===== config.mk =====
export PLATFORM = ihp-sg13g2
export DESIGN_NAME = fb_read_arbiter
export DESIGN_NICKNAME = d
export VERILOG_FILES = /design/src/rtl/fb_arb_pkg.sv /design/src/rtl/fb_arb_tag_fifo.sv /design/src/rtl/fb_read_arbiter.sv
export SDC_FILE = /design/constraint.sdc
export NUM_CORES = 1
export LEC_CHECK = 0
export ABC_AREA = 0
export BUFFER_PORTS_ARGS = -buffer_cell sg13g2_buf_2
export CAP_MARGIN = 20
export CORE_UTILIZATION = 50
export CTS_CLUSTER_DIAMETER = 30
export CTS_CLUSTER_SIZE = 5
export DETAILED_ROUTE_END_ITERATION = 8
export PLACE_DENSITY = 0.77
export SETUP_SLACK_MARGIN = 0.4
export SKIP_LAST_GASP = 1
export SLEW_MARGIN = 25
export SYNTH_ARGS = -nofsm -noshare
export SYNTH_HDL_FRONTEND = slang
export SYNTH_HIERARCHICAL = 1
export SYNTH_SLANG_ARGS = --single-unit
export TNS_END_PERCENT = 20

===== constraint.sdc =====
create_clock -name clk -period 2.6 [get_ports clk]
set_input_delay 0.26 -clock clk [delete_from_list [all_inputs] [get_ports clk]]
set_output_delay 0.26 -clock clk [all_outputs]
set_load 0.005 [all_outputs]

===== src/rtl/fb_arb_pkg.sv =====
// fb_arb_pkg: shared widths, requester-index type and sizing helper for the
// framebuffer read arbiter.
package fb_arb_pkg;
    localparam int ADDR_W  = 24;
    localparam int DATA_W  = 16;
    localparam int MAX_REQ = 8;
    typedef logic [$clog2(MAX_REQ)-1:0] req_idx_t;
    function automatic int idx_w(input int n);
        return n > 1 ? $clog2(n) : 1;
    endfunction
endpackage


===== src/rtl/fb_arb_tag_fifo.sv =====
// fb_arb_tag_fifo: in-order tag FIFO recording which requester owns each
// outstanding downstream read.
module fb_arb_tag_fifo #(
    parameter int DEPTH = 8,
    parameter int WIDTH = 3
) (
    input  logic                     clk,
    input  logic                     rst,
    input  logic                     push_i,
    input  logic                     pop_i,
    input  logic [WIDTH-1:0]         din_i,
    output logic [WIDTH-1:0]         dout_o,
    output logic                     full_o,
    output logic                     empty_o,
    output logic [$clog2(DEPTH):0]   count_o
);
    localparam int PTR_W = $clog2(DEPTH);
    logic [WIDTH-1:0] mem_q [DEPTH];
    logic [PTR_W-1:0] wr_q, rd_q;
    logic [PTR_W:0]   cnt_q;
    logic             do_push, do_pop;
    assign full_o  = cnt_q == (PTR_W+1)'(DEPTH);
    assign empty_o = cnt_q == '0;
    assign count_o = cnt_q;
    assign dout_o  = mem_q[rd_q];
    assign do_push = push_i && !full_o;
    assign do_pop  = pop_i && !empty_o;
    always_ff @(posedge clk or posedge rst) begin
        if (rst) begin
            wr_q  <= '0;
            rd_q  <= '0;
            cnt_q <= '0;
        end else begin
            wr_q  <= wr_q + PTR_W'(do_push);
            rd_q  <= rd_q + PTR_W'(do_pop);
            cnt_q <= cnt_q + (PTR_W+1)'(do_push) - (PTR_W+1)'(do_pop);
        end
    end
    always_ff @(posedge clk) begin
        if (do_push) mem_q[wr_q] <= din_i;
    end
endmodule


===== src/rtl/fb_read_arbiter.sv =====
// fb_read_arbiter: round-robin arbiter merging several Avalon-MM read
// requesters onto one pipelined master, routing in-order responses back.
module fb_read_arbiter
    import fb_arb_pkg::*;
#(
    parameter int NUM_REQ     = 2,
    parameter int MAX_PENDING = 8
) (
    input  logic                           clk,
    input  logic                           reset,
    input  logic [NUM_REQ-1:0]             avs_req_read,
    input  logic [NUM_REQ-1:0][ADDR_W-1:0] avs_req_address,
    output logic [NUM_REQ-1:0]             avs_req_waitrequest,
    output logic [DATA_W-1:0]              avs_req_readdata,
    output logic [NUM_REQ-1:0]             avs_req_readdatavalid,
    output logic                           avm_master_read,
    output logic [ADDR_W-1:0]              avm_master_address,
    input  logic                           avm_master_waitrequest,
    input  logic [DATA_W-1:0]              avm_master_readdata,
    input  logic                           avm_master_readdatavalid,
    output logic                           err_unexpected
);
    localparam int IDX_W = idx_w(NUM_REQ);
    localparam int CNT_W = $clog2(MAX_PENDING) + 1;
    logic [IDX_W-1:0]   last_q, last_d, gnt_idx, rr_idx;
    logic               gnt_any, slot_free, grant, pop;
    logic               armed_q;
    logic               read_q, read_d;
    logic [ADDR_W-1:0]  addr_q, addr_d;
    logic [DATA_W-1:0]  rdata_q, rdata_d;
    logic [NUM_REQ-1:0] rdv_q, rdv_d, gnt_oh;
    logic               err_q, err_d;
    logic               fifo_full, fifo_empty;
    req_idx_t           head;
    logic [CNT_W-1:0]   count;
    // Scan offsets from farthest to nearest so the requester right after the
    // last grant is the one left standing.
    always_comb begin
        gnt_any = 1'b0;
        gnt_idx = '0;
        rr_idx  = '0;
        for (int i = NUM_REQ; i >= 1; i--) begin
            rr_idx = IDX_W'((int'(last_q) + i) % NUM_REQ);
            if (avs_req_read[rr_idx]) begin
                gnt_any = 1'b1;
                gnt_idx = rr_idx;
            end
        end
    end
    assign slot_free           = !read_q || !avm_master_waitrequest;
    assign grant               = armed_q && gnt_any && slot_free && !fifo_full;
    assign gnt_oh              = grant ? NUM_REQ'(1) << gnt_idx : '0;
    assign avs_req_waitrequest = avs_req_read & ~gnt_oh;
    assign pop                 = avm_master_readdatavalid && count != '0;
    always_comb begin
        read_d  = grant || (read_q && !slot_free);
        addr_d  = grant ? avs_req_address[gnt_idx] : addr_q;
        last_d  = grant ? gnt_idx : last_q;
        rdata_d = pop ? avm_master_readdata : rdata_q;
        rdv_d   = pop ? NUM_REQ'(1) << head : '0;
        err_d   = err_q || (avm_master_readdatavalid && fifo_empty);
    end
    // armed_q keeps the first edge after reset release grant-free.
    always_ff @(posedge clk or posedge reset) begin
        if (reset) begin
            armed_q <= 1'b0;
            last_q  <= IDX_W'(NUM_REQ - 1);
            read_q  <= 1'b0;
            addr_q  <= '0;
            rdata_q <= '0;
            rdv_q   <= '0;
            err_q   <= 1'b0;
        end else begin
            armed_q <= 1'b1;
            last_q  <= last_d;
            read_q  <= read_d;
            addr_q  <= addr_d;
            rdata_q <= rdata_d;
            rdv_q   <= rdv_d;
            err_q   <= err_d;
        end
    end
    fb_arb_tag_fifo #(
        .DEPTH (MAX_PENDING),
        .WIDTH ($bits(req_idx_t))
    ) u_tags (
        .clk     (clk),
        .rst     (reset),
        .push_i  (grant),
        .pop_i   (pop),
        .din_i   (req_idx_t'(gnt_idx)),
        .dout_o  (head),
        .full_o  (fifo_full),
        .empty_o (fifo_empty),
        .count_o (count)
    );
    assign avm_master_read       = read_q;
    assign avm_master_address    = addr_q;
    assign avs_req_readdata      = rdata_q;
    assign avs_req_readdatavalid = rdv_q;
    assign err_unexpected        = err_q;
endmodule


# Word-level counts from Yosys, hierarchy flattened
# Memory sizes are Yosys's and may differ from the RTL's.
# Index checks and enable logic that the tools add are counted.
# totals
wordCells	57
inputBits	70
out_inout_bits	46
memories	1
regBits	56
mem_bits_rw	8
# classes
shifts	2
reduce_logical	18
magnitude_cmp	3
n_mux	14
eq_ne	1
bitwise_logic	2
n_addsub	6
# memory_table
memory	depth	word_bits	rd	rd_ports_with_merged_regs	wr	line	text
u_tags.mem_q	8	1	1	0	1	fb_arb_tag_fifo.sv:18	logic [WIDTH-1:0] mem_q [DEPTH];
# op_table
op	count
$mux W24	2
$mux W1	10
$logic_and A1 B1 Y1	8
$add A3 B1 Y3	2
$lt A1 B2 Y1 const B	3
$logic_not A1 Y1	5
$add A4 B1 Y4	1
$eq A4 B4 Y1 const B	1
$logic_not A4 Y1	1
$mux W2	2
$reduce_bool A4 Y1	1
$sub A4 B1 Y4	1
$logic_or A1 B1 Y1	3
$shl A1 B3 Y2 const A	1
$add A1 B1 Y1 const B	2
$and A2 B2 Y2	1
$not A2 Y2	1
$shl A1 B1 Y2 const A	1

# Logic depth before layout (Yosys ltp)
# Gate-level depths: netlist of run 1.
# depth
ltp_word	11
ltp_mapped	14
depth_no_buf	10

# Modules after synthesis
# The synthesis of run 1 kept the hierarchy.
# by_module_without_submodules
module	instances	seq_area_each_um2	cells_each	area_per_inst_um2
fb_read_arbiter	1	2253.5	141	3870.1
fb_arb_tag_fifo	1	1665.6	137	3122.5

# Worst setup path after synthesis of run 1
# OpenSTA, ideal clock, no wires.
# synth_timing
path_kind	reg-to-reg
startpoint	register u_tags.cnt_q[2] (netlist: u_tags/count_o[2])
endpoint	memory u_tags/mem_q[4][0] in the netlist's numbering
arrival_time_ps	1354
setup_time_ps	118
period_less_slack_ps	1472
path_slack_ps	1128
path_stages_with_launch	13
path_cell_list	dfrbpq_1 > buf_8 > nor3_2 > nand2_2 > inv_4 > nor2b_1 > o21ai_1 > nor2b_2 > buf_8 > buf_8 > nor2b_1 > nand4_1 > mux2_1
# synth_via
elab_chain_len	6
# synth_rtl
element	line	text
start, declared	fb_arb_tag_fifo.sv:20	logic [PTR_W:0] cnt_q;
start signal, assigned	fb_arb_tag_fifo.sv:36	cnt_q <= cnt_q + (PTR_W+1)'(do_push) - (PTR_W+1)'(do_pop);
$eq A4 B4 Y1	fb_arb_tag_fifo.sv:22	assign full_o = cnt_q == (PTR_W+1)'(DEPTH);
named net fifo_full	fb_read_arbiter.sv:33	logic fifo_full, fifo_empty;
$logic_not A1 Y1	fb_read_arbiter.sv:51	assign grant = armed_q && gnt_any && slot_free && !fifo_full;
$logic_and A1 B1 Y1	fb_read_arbiter.sv:51	
named net grant	fb_read_arbiter.sv:26	logic gnt_any, slot_free, grant, pop;
$logic_and A1 B1 Y1	fb_arb_tag_fifo.sv:26	assign do_push = push_i && !full_o;
$mux W1	fb_arb_tag_fifo.sv:40	if (do_push) mem_q[wr_q] <= din_i;
$mux W1 (not written as such)	fb_arb_tag_fifo.sv:40	
end, declared	fb_arb_tag_fifo.sv:18	
# The timed path passes the listed nets, and every way through them passes these cells.

# Worst setup path after layout of run 1
# layout_timing
startpoint	register u_tags.cnt_q[3] (netlist: u_tags/count_o[3])
endpoint	output avs_req_waitrequest[0]
# layout_via
elab_chain_len	6
# layout_rtl
element	line	text
$eq A4 B4 Y1	fb_arb_tag_fifo.sv:22	
named net fifo_full	fb_read_arbiter.sv:33	
$logic_not A1 Y1	fb_read_arbiter.sv:51	
$logic_and A1 B1 Y1	fb_read_arbiter.sv:51	
$mux W2	fb_read_arbiter.sv:52	assign gnt_oh = grant ? NUM_REQ'(1) << gnt_idx : '0;
$not A2 Y2	fb_read_arbiter.sv:53	assign avs_req_waitrequest = avs_req_read & ~gnt_oh;
$and A2 B2 Y2	fb_read_arbiter.sv:53	
end, declared	fb_read_arbiter.sv:13	output logic [NUM_REQ-1:0] avs_req_waitrequest,
# The timed path passes the listed nets, and every way through them passes these cells.

==> qor_table.md, run 1 <==
| Item | This run |
|---|---|
| Unrepaired setup endpoints after global routing | no |
| Pin count of the biggest net entering global routing | 17 |
| I/O pin count | 116 |
| Final hold viol count | 0 |
| Standby leakage power | 359 nW |
| Cts-stage hold buffer count | 0 |
| Share of the synthesized netlist area taken by xor and xnor gates | 1.25% |
| Vias after detailed routing | 2497 |
| Number of cell rows | 30 |
| Metal3 routed WL | 5280 um |
| Die area | 23500 um2 |
| Post-CTS setup buffer count | 0 |
| Vertical die dimension | 153 um |
| All-Layer GR Usage | 7.05% |
| Later-pin clock latency in the skew report | 0.33 ns |
| Crit end category | output pin |
| Worst slew margin | 85.7% |
| Final Routed Wirelength | 11900 um |
| Ratio of routed vias to standard cells | 5.48 |
| Diode insertion count for antenna repair | 0 |
| Worst hold-check slack | 0.115 ns |
| Post-synthesis mux area share | 27.6% |
| Remaining antenna violation count after routing | 0 |
| Port Buf Inserts | 115 |
| HP Start | avm_master_waitrequest |
| Root Buffer | buf_4 |
| Iteration-0 DRC Markers | 93 |
| Final worst clock skew | 0.00214 ns |
| Post-Syn Area | 6990 um2 |
| Post-synth top flop | dfrbpq_1 |
| Fmax | 574 MHz |
| Endpoint of the worst hold-timing path | avm_master_read |
| Sequential area share after synthesis | 56.0% |
| Number of warnings issued by yosys | 4 |
| TritonCTS buffer count | 17 |
| Total of cells resized after clock tree synthesis | 0 |
| H-tree Lvls | 4 |
| Power Dens Cells | 495 nW/um2 |
| IR Drop Worst-Case VDD | 12200 uV |
| Reg-to-Reg Start | u_tags/count_o[3] |
| Classification of the worst-slack hold path | primary input to flop |
| Post-synthesis to final-layout area growth | 22.4% |
| Main combinational cell family by area after synthesis | multiplexers |
| Clock Tree Buf Depth | 2 |
| Chip width | 153 um |
| Count of unresolved DRC violations after routing | 0 |
| Nets@finish | 528 |
| Length of routed wiring on Metal2 | 6560 um |
| Via count of the first global-routing pass | 2767 |
| Leading post-synthesis cells by cell area | dfrbpq_1, mux2_1, mux4_1, buf_8, mux2_2 |
| GRT overflow | 0 |
| Share of layout cells above drive strength 1 | 33.3% |
| Nature of the critical path startpoint | flop |
| Count of endpoints failing setup in the final report | 0 |
| Data required, critical path | 2.34 ns |
| Starting Density | 52.4% |
| Core outline area | 13300 um2 |
| Count of TritonRoute iterations in the first routing pass | 4 |
| Hold depth | 3 |
| Synthesized netlist cell count | 278 |
| Failing checks | max-fanout violations |
| Critical path data arrival time | 1.48 ns |
| Library cell with the largest summed area after synthesis | dfrbpq_1 |
| Post-DR wirelength/cell | 26.1 um |
| Run status | finished with violations |
| Utilization of the core after routing | 64.2% |
| Final critical-path required period | 1.74 ns |
| Crit path max fanout | 7 |
| Reg-to-reg endpoint | u_tags/count_o[3] |
| Register-to-register setup slack | 0.98 ns |
| Unique cell type count in the Yosys netlist | 38 |
| Clock tree from TritonCTS | built |
| #FFs+latches synth | 80 |
| Share of the synthesized area in the top cell type | 56.0% |
| Antenna violations before repair | 0 |
| Worst Path Class, Setup | flop to output pin |
| Count of pins over their slew limit | 0 |
| Max-fanout violation count | 1 |
| Simple-Gate Fraction of Synth Area | 6.90% |
| R2r worst-path depth | 11 |
| Min setup slack post-route | 0.857 ns |
| Global-route wire length before repair | 18600 um |
| Global placer's final weighted congestion | 0.532 |
| Tapcell count | 0 |
| Post-synthesis compound-gate area fraction | 2.36% |
| Post-DP HPWL | 9680 um |
| TNS Setup | 0 ns |
| Metal4 Routed Length | 52 um |
| Post-placement setup slack | 1.01 ns |
| Worst slew pin tran | 0.358 ns |
| Max-cap violations | 0 |
| CTS sink cnt | 80 |
| Syn Area/Cell | 25.2 um2 |
| Share of the cycle needed by the critical path after routing | 67.0% |
| Clock transition at the registers of the reported paths | 0.03 ns |
[layout make-up]
| class | instances | area [um2] |
|---|---|---|
| clock buffers | 17 | 392 |
| fillers | 636 | 4770 |
| inverters | 13 | 76.2 |
| multi-input cells | 167 | 2670 |
| flip-flops and latches | 80 | 3920 |
| tie cells | 41 | 298 |
| repair buffers | 138 | 1210 |
[how the worst max path moves through the flow]
stage                      startpoint                     end  slack (ns)
floorplan           u_tags/count_o[2]      u_tags/mem_q[4][0]        1.13
global placement    u_tags/count_o[3]  avm_master_address[23]        1.08
detailed placement  u_tags/count_o[3]      u_tags/mem_q[2][1]        1.01
CTS                 u_tags/count_o[3]  avs_req_waitrequest[1]        0.84
global route        u_tags/count_o[3]  avs_req_waitrequest[0]        0.70
finish              u_tags/count_o[3]  avs_req_waitrequest[0]        0.86
[critical path, cell delays in order (launching register included)]
cell and delay [ns]:
dfrbpq_1 0.23, buf_1 0.14, nand2_2 0.09, inv_4 0.04, nor2b_1 0.05, o21ai_1 0.08, nor2b_2 0.13, buf_1 0.18
a21oi_1 0.10, buf_2 0.09
[kinds of logic (layout without fill, tap and decap cells)]
group / Yosys count / after routing
AO/OA/AOI/OAI: 15 / 15
XOR/XNOR: 6 / 6
buffers and inverters: 28 / 168
flip-flops: 80 / 80
multiplexers: 99 / 99
other: 3 / 41
AND/OR/NAND/NOR: 47 / 47
[registers in the layout, summed over array words and instances (netlist names)]
name	flops
avm_master_address	24
u_tags/count_o	4
armed_q	1
u_tags/rd_q	3
avm_master_read	1
avs_req_readdata	16
avs_req_readdatavalid	2
err_unexpected	1
u_tags/mem_q	24
u_tags/wr_q	3
last_q	1
[Yosys cell counts (all sizes together) (2+ instances only)]
master,count
nand3,2
or2,2
mux4,6
xnor2,5
buf,15
nand3b,2
mux2,93
o21ai,3
a21oi,6
inv,13
nand2b,4
a21o,3
a221oi,2
tiehi,2
nand2,9
nor2,9
nor2b,5
nand4,3
nor3,2
nor4,7
dfrbpq,80
[through the flow]
step,power [W],area [um2],std cells
after floorplan,0.00320,7270,316
after global placement,0.00347,8170,439
after detailed placement,0.00351,8170,439
after CTS,0.00428,8560,456
after global routing,0.00445,8560,456
final,0.00424,8560,456
[where the power goes]
part	internal (W)	switching [W]
registers	0.00229	0.000208
clock network	0.000463	0.000294
logic	0.000629	0.000360
total	0.00338	0.000862
[cell usage in the layout, fill, tap and decap left out, types with 2 or more instances in the layout]
cell and instances:
nor4_1 4, tielo 16, o21ai_1 3, nand4_1 3, xnor2_1 5, a21oi_1 5
mux2_1 85, nor4_2 3, mux2_2 8, a21o_1 3, nand2_1 6, a221oi_1 2
dfrbpq_1 80, nor2b_1 4, nand3b_1 2, nand2_2 3, inv_1 12, nor2_1 9
mux4_1 6, buf_2 116, or2_1 2, tiehi 25, buf_8 16, nand3_1 2
nand2b_1 3, buf_1 22
[layer usage]
layer   vias to the layer above  global-route usage (%)  part of all wire (%)
Metal1                     1373                       -                     -
Metal2                     1110                    17.8                    55
Metal5                        -                       0                     0
Metal3                       14                    11.2                    44
Metal4                        0                       0                  0.44
No activity file was read; power rests on OpenSTA's default activity.
==> run 2, diff against run 1 <==
Settings changed: CORE_UTILIZATION 50 to 49, PLACE_DENSITY 0.77 to 0.79.
Clock period 2.6 ns to 1.4 ns, I/O delays scaled along.
==> run 2 against run 1 <==
Effect of this change: the flow finishes with violations (max-fanout violations, negative setup slack); register-to-register slack lost 1.2 ns; total power up 98%; sequential power rose by 86%; sequential cell count unchanged; combinational power up 120%; worst setup slack worse by 1.1 ns; global-route usage up 1.1 points; largest cell class unchanged; highest routed layer unchanged.
==> qor_table.md, run 2 (synthesis gave the netlist of run 1 again) <==
| Item | This run | Delta |
|---|---|---|
| Run status | finished with violations |  |
| Failing checks | max-fanout violations, negative setup slack |  |
| I/O pin count | 116 | unchanged |
| Max-fanout violation count | 1 | unchanged |
| Clock transition at the registers of the reported paths | 0.03 ns | about the same |
| Power Dens Cells | 862 nW/um2 | +74% |
| Final critical-path required period | 1.62 ns |  |
| Register-to-register setup slack | -0.22 ns | -1.20 ns |
| Tapcell count | 0 | unchanged |
| Slowest stage delay, CP | 0.19 ns | -0.04 ns |
| Share of the cycle needed by the critical path after routing | 116% |  |
| Vias after detailed routing | 2957 | +18% |
| TritonCTS buffer count | 17 | unchanged |
| Most frequent cells in the layout | buf_2, mux2_1, dfrbpq_1, buf_1, tiehi |  |
| Worst slew margin | 87.7% | +2.0 points |
| Antenna violations before repair | 0 | unchanged |
| Final hold viol count | 0 | unchanged |
| Nets@finish | 589 | +12% |
| HP Start | avm_master_readdata[12] |  |
| Root Buffer | buf_4 |  |
| Post-DP HPWL | 10400 um | +7.6% |
| Classification of the worst-slack hold path | primary input to flop |  |
| GRT overflow | 0 | unchanged |
| Pin count of the biggest net entering global routing | 17 | unchanged |
| Post-synthesis to final-layout area growth | 39.2% |  |
| Global-route wire length before repair | 21600 um | +16% |
| Core outline area | 13900 um2 | +4.6% |
| Count of unresolved DRC violations after routing | 0 | unchanged |
| Worst Path Class, Setup | flop to flop |  |
| Final Routed Wirelength | 14900 um | +25% |
| Number of cell rows | 31 | +3.3% |
| Endpoint of the worst hold-timing path | avs_req_readdata[12] |  |
| All-Layer GR Usage | 8.18% | +1.1 points |
| Standby leakage power | 358 nW | -0.25% |
| Via count of the first global-routing pass | 3020 | +9.1% |
| Area of placed instances | 8280 um2 | +1.3% |
| Die area | 23900 um2 | +1.6% |
| Diode insertion count for antenna repair | 0 | unchanged |
| Ratio of routed vias to standard cells | 5.56 | +1.5% |
| Global placer's final weighted congestion | 0.485 | -8.9% |
| Most Frequent Cell on Critical Path | buf_1 |  |
| Critical path data arrival time | 1.83 ns | +0.35 ns |
| CTS sink cnt | 80 | unchanged |
| Clock Tree Buf Depth | 2 | unchanged |
| Standard cell with the maximum stage delay on the critical path | dfrbpq_2 |  |
| CP cell instances | nor3_2 -> nand2_2 -> inv_4 -> nor2b_2 -> o21ai_1 -> buf_1 -> buf_1 -> buf_1 -> buf_1 -> buf_1 -> buf_1 -> buf_1 -> buf_1 -> buf_1 -> buf_1 -> buf_2 -> buf_2 -> buf_1 -> nand2_1 |  |
| Iteration-0 DRC Markers | 122 | +31% |
| Chip width | 154 um | +0.78% |
| IR Drop Worst-Case VDD | 11400 uV | -7.0% |
| Reg-to-reg endpoint | avm_master_read |  |
| Final non-filler cell area | 9730 um2 | +14% |
| Starting Density | 50.1% | -2.3 points |
| Post-DR wirelength/cell | 27.9 um | +7.1% |
| Port Buf Inserts | 115 | unchanged |
| Reg-to-Reg Start | u_tags/count_o[2] |  |
| Data required, critical path | 1.61 ns | -0.73 ns |
| Worst slew pin tran | 0.308 ns | -0.0507 ns |
| Final worst clock skew | 0.00763 ns | +0.00549 ns |
| Vertical die dimension | 154 um | +0.78% |
| Later-pin clock latency in the skew report | 0.34 ns | about the same |
| Utilization of the core after routing | 69.8% | +5.6 points |
| R2r worst-path depth | 19 | +8 |
| Crit end category | flop |  |
| Max-cap violations | 0 | unchanged |
| Most common cell after layout, fill and taps aside | buf_2 |  |
| Nature of the critical path startpoint | flop |  |
| Clock tree from TritonCTS | built |  |
| Hold depth | 2 | -1 |
| Count of pins over their slew limit | 0 | unchanged |
| Share of layout cells above drive strength 1 | 35.5% | +2.2 points |
| Fmax | 617 MHz |  |
| Unrepaired setup endpoints after global routing | yes |  |
| Remaining antenna violation count after routing | 0 | unchanged |
| Count of TritonRoute iterations in the first routing pass | 4 | unchanged |
| Count of endpoints failing setup in the final report | 13 | +13 |
| Tot Pwr | 0.00839 W | +98% |
| Min setup slack post-route | -0.221 ns | -1.08 ns |
| Crit path max fanout | 3 | -4 |
| H-tree Lvls | 4 | unchanged |
run 2: worst max-delay path by stage:
stage                      start                endpoint  slack, ns  depth (start not counted)
2_1_floorplan  u_tags/count_o[2]      u_tags/mem_q[5][0]       0.02                         13
3_3_place_gp   u_tags/count_o[2]  avs_req_waitrequest[0]       0.12                         11
3_5_place_dp   u_tags/count_o[2]  avs_req_waitrequest[0]       0.04                         11
4_1_cts        u_tags/count_o[0]         avm_master_read      -0.05                         19
5_1_grt        u_tags/count_o[2]         avm_master_read      -0.35                         19
6_report       u_tags/count_o[2]         avm_master_read      -0.22                         19
run 2: per-stage QoR:
stage                     setup WS [ns]  hold slack, ns  cells  TNS (ns)
after floorplan                  0.0222           0.249    316         0
after detailed placement         0.0448           0.279    448         0
final                            -0.221          0.0250    532    -0.532
after global placement            0.119           0.276    448         0
after global routing             -0.345        -0.00752    532     -2.74
after CTS                       -0.0486        0.000968    523   -0.0944
run 2: layout make-up:
type	count	area [um2]
fillers	570	4210
flip-flops and latches	80	3920
inverters	13	78.0
tie cells	41	298
clock buffers	32	501
multi-input cells	167	2710
repair buffers	199	2220
run 2: what timing repair did:
item | 4_1_cts | 5_1_grt
hold buffers | 16 | 1
endpoints found under the setup margin | 78 | 79
hold endpoints to repair | 16 | 1
setup buffers | 27 | 8
pin swaps | 5 | 7
gates cloned | 0 | 0
resized for setup | 38 | 12
run 2: power breakdown:
group | total (W) | switching, W | internal (W)
Sequential | 0.00464 | 0.000389 | 0.00425
Combinational | 0.00214 | 0.000787 | 0.00136
Clock | 0.00160 | 0.000623 | 0.000981
Total | 0.00839 | 0.00180 | 0.00659
run 2: metal layers:
metal | vias to the layer above | routed length, um | global-route usage [%]
Metal1 | 1512 | - | -
Metal2 | 1382 | 8250 | 21.4
Metal3 | 63 | 6190 | 12.1
Metal4 | 0 | 420 | 0.326
Metal5 | - | 0 | 0
run 2: critical path, delay by kind of cell (launching register included):
family | cells | cell delay (ns)
compound gates | 1 | 0.05
buf+inv | 14 | 0.97
flops | 1 | 0.19
simple gates | 4 | 0.31
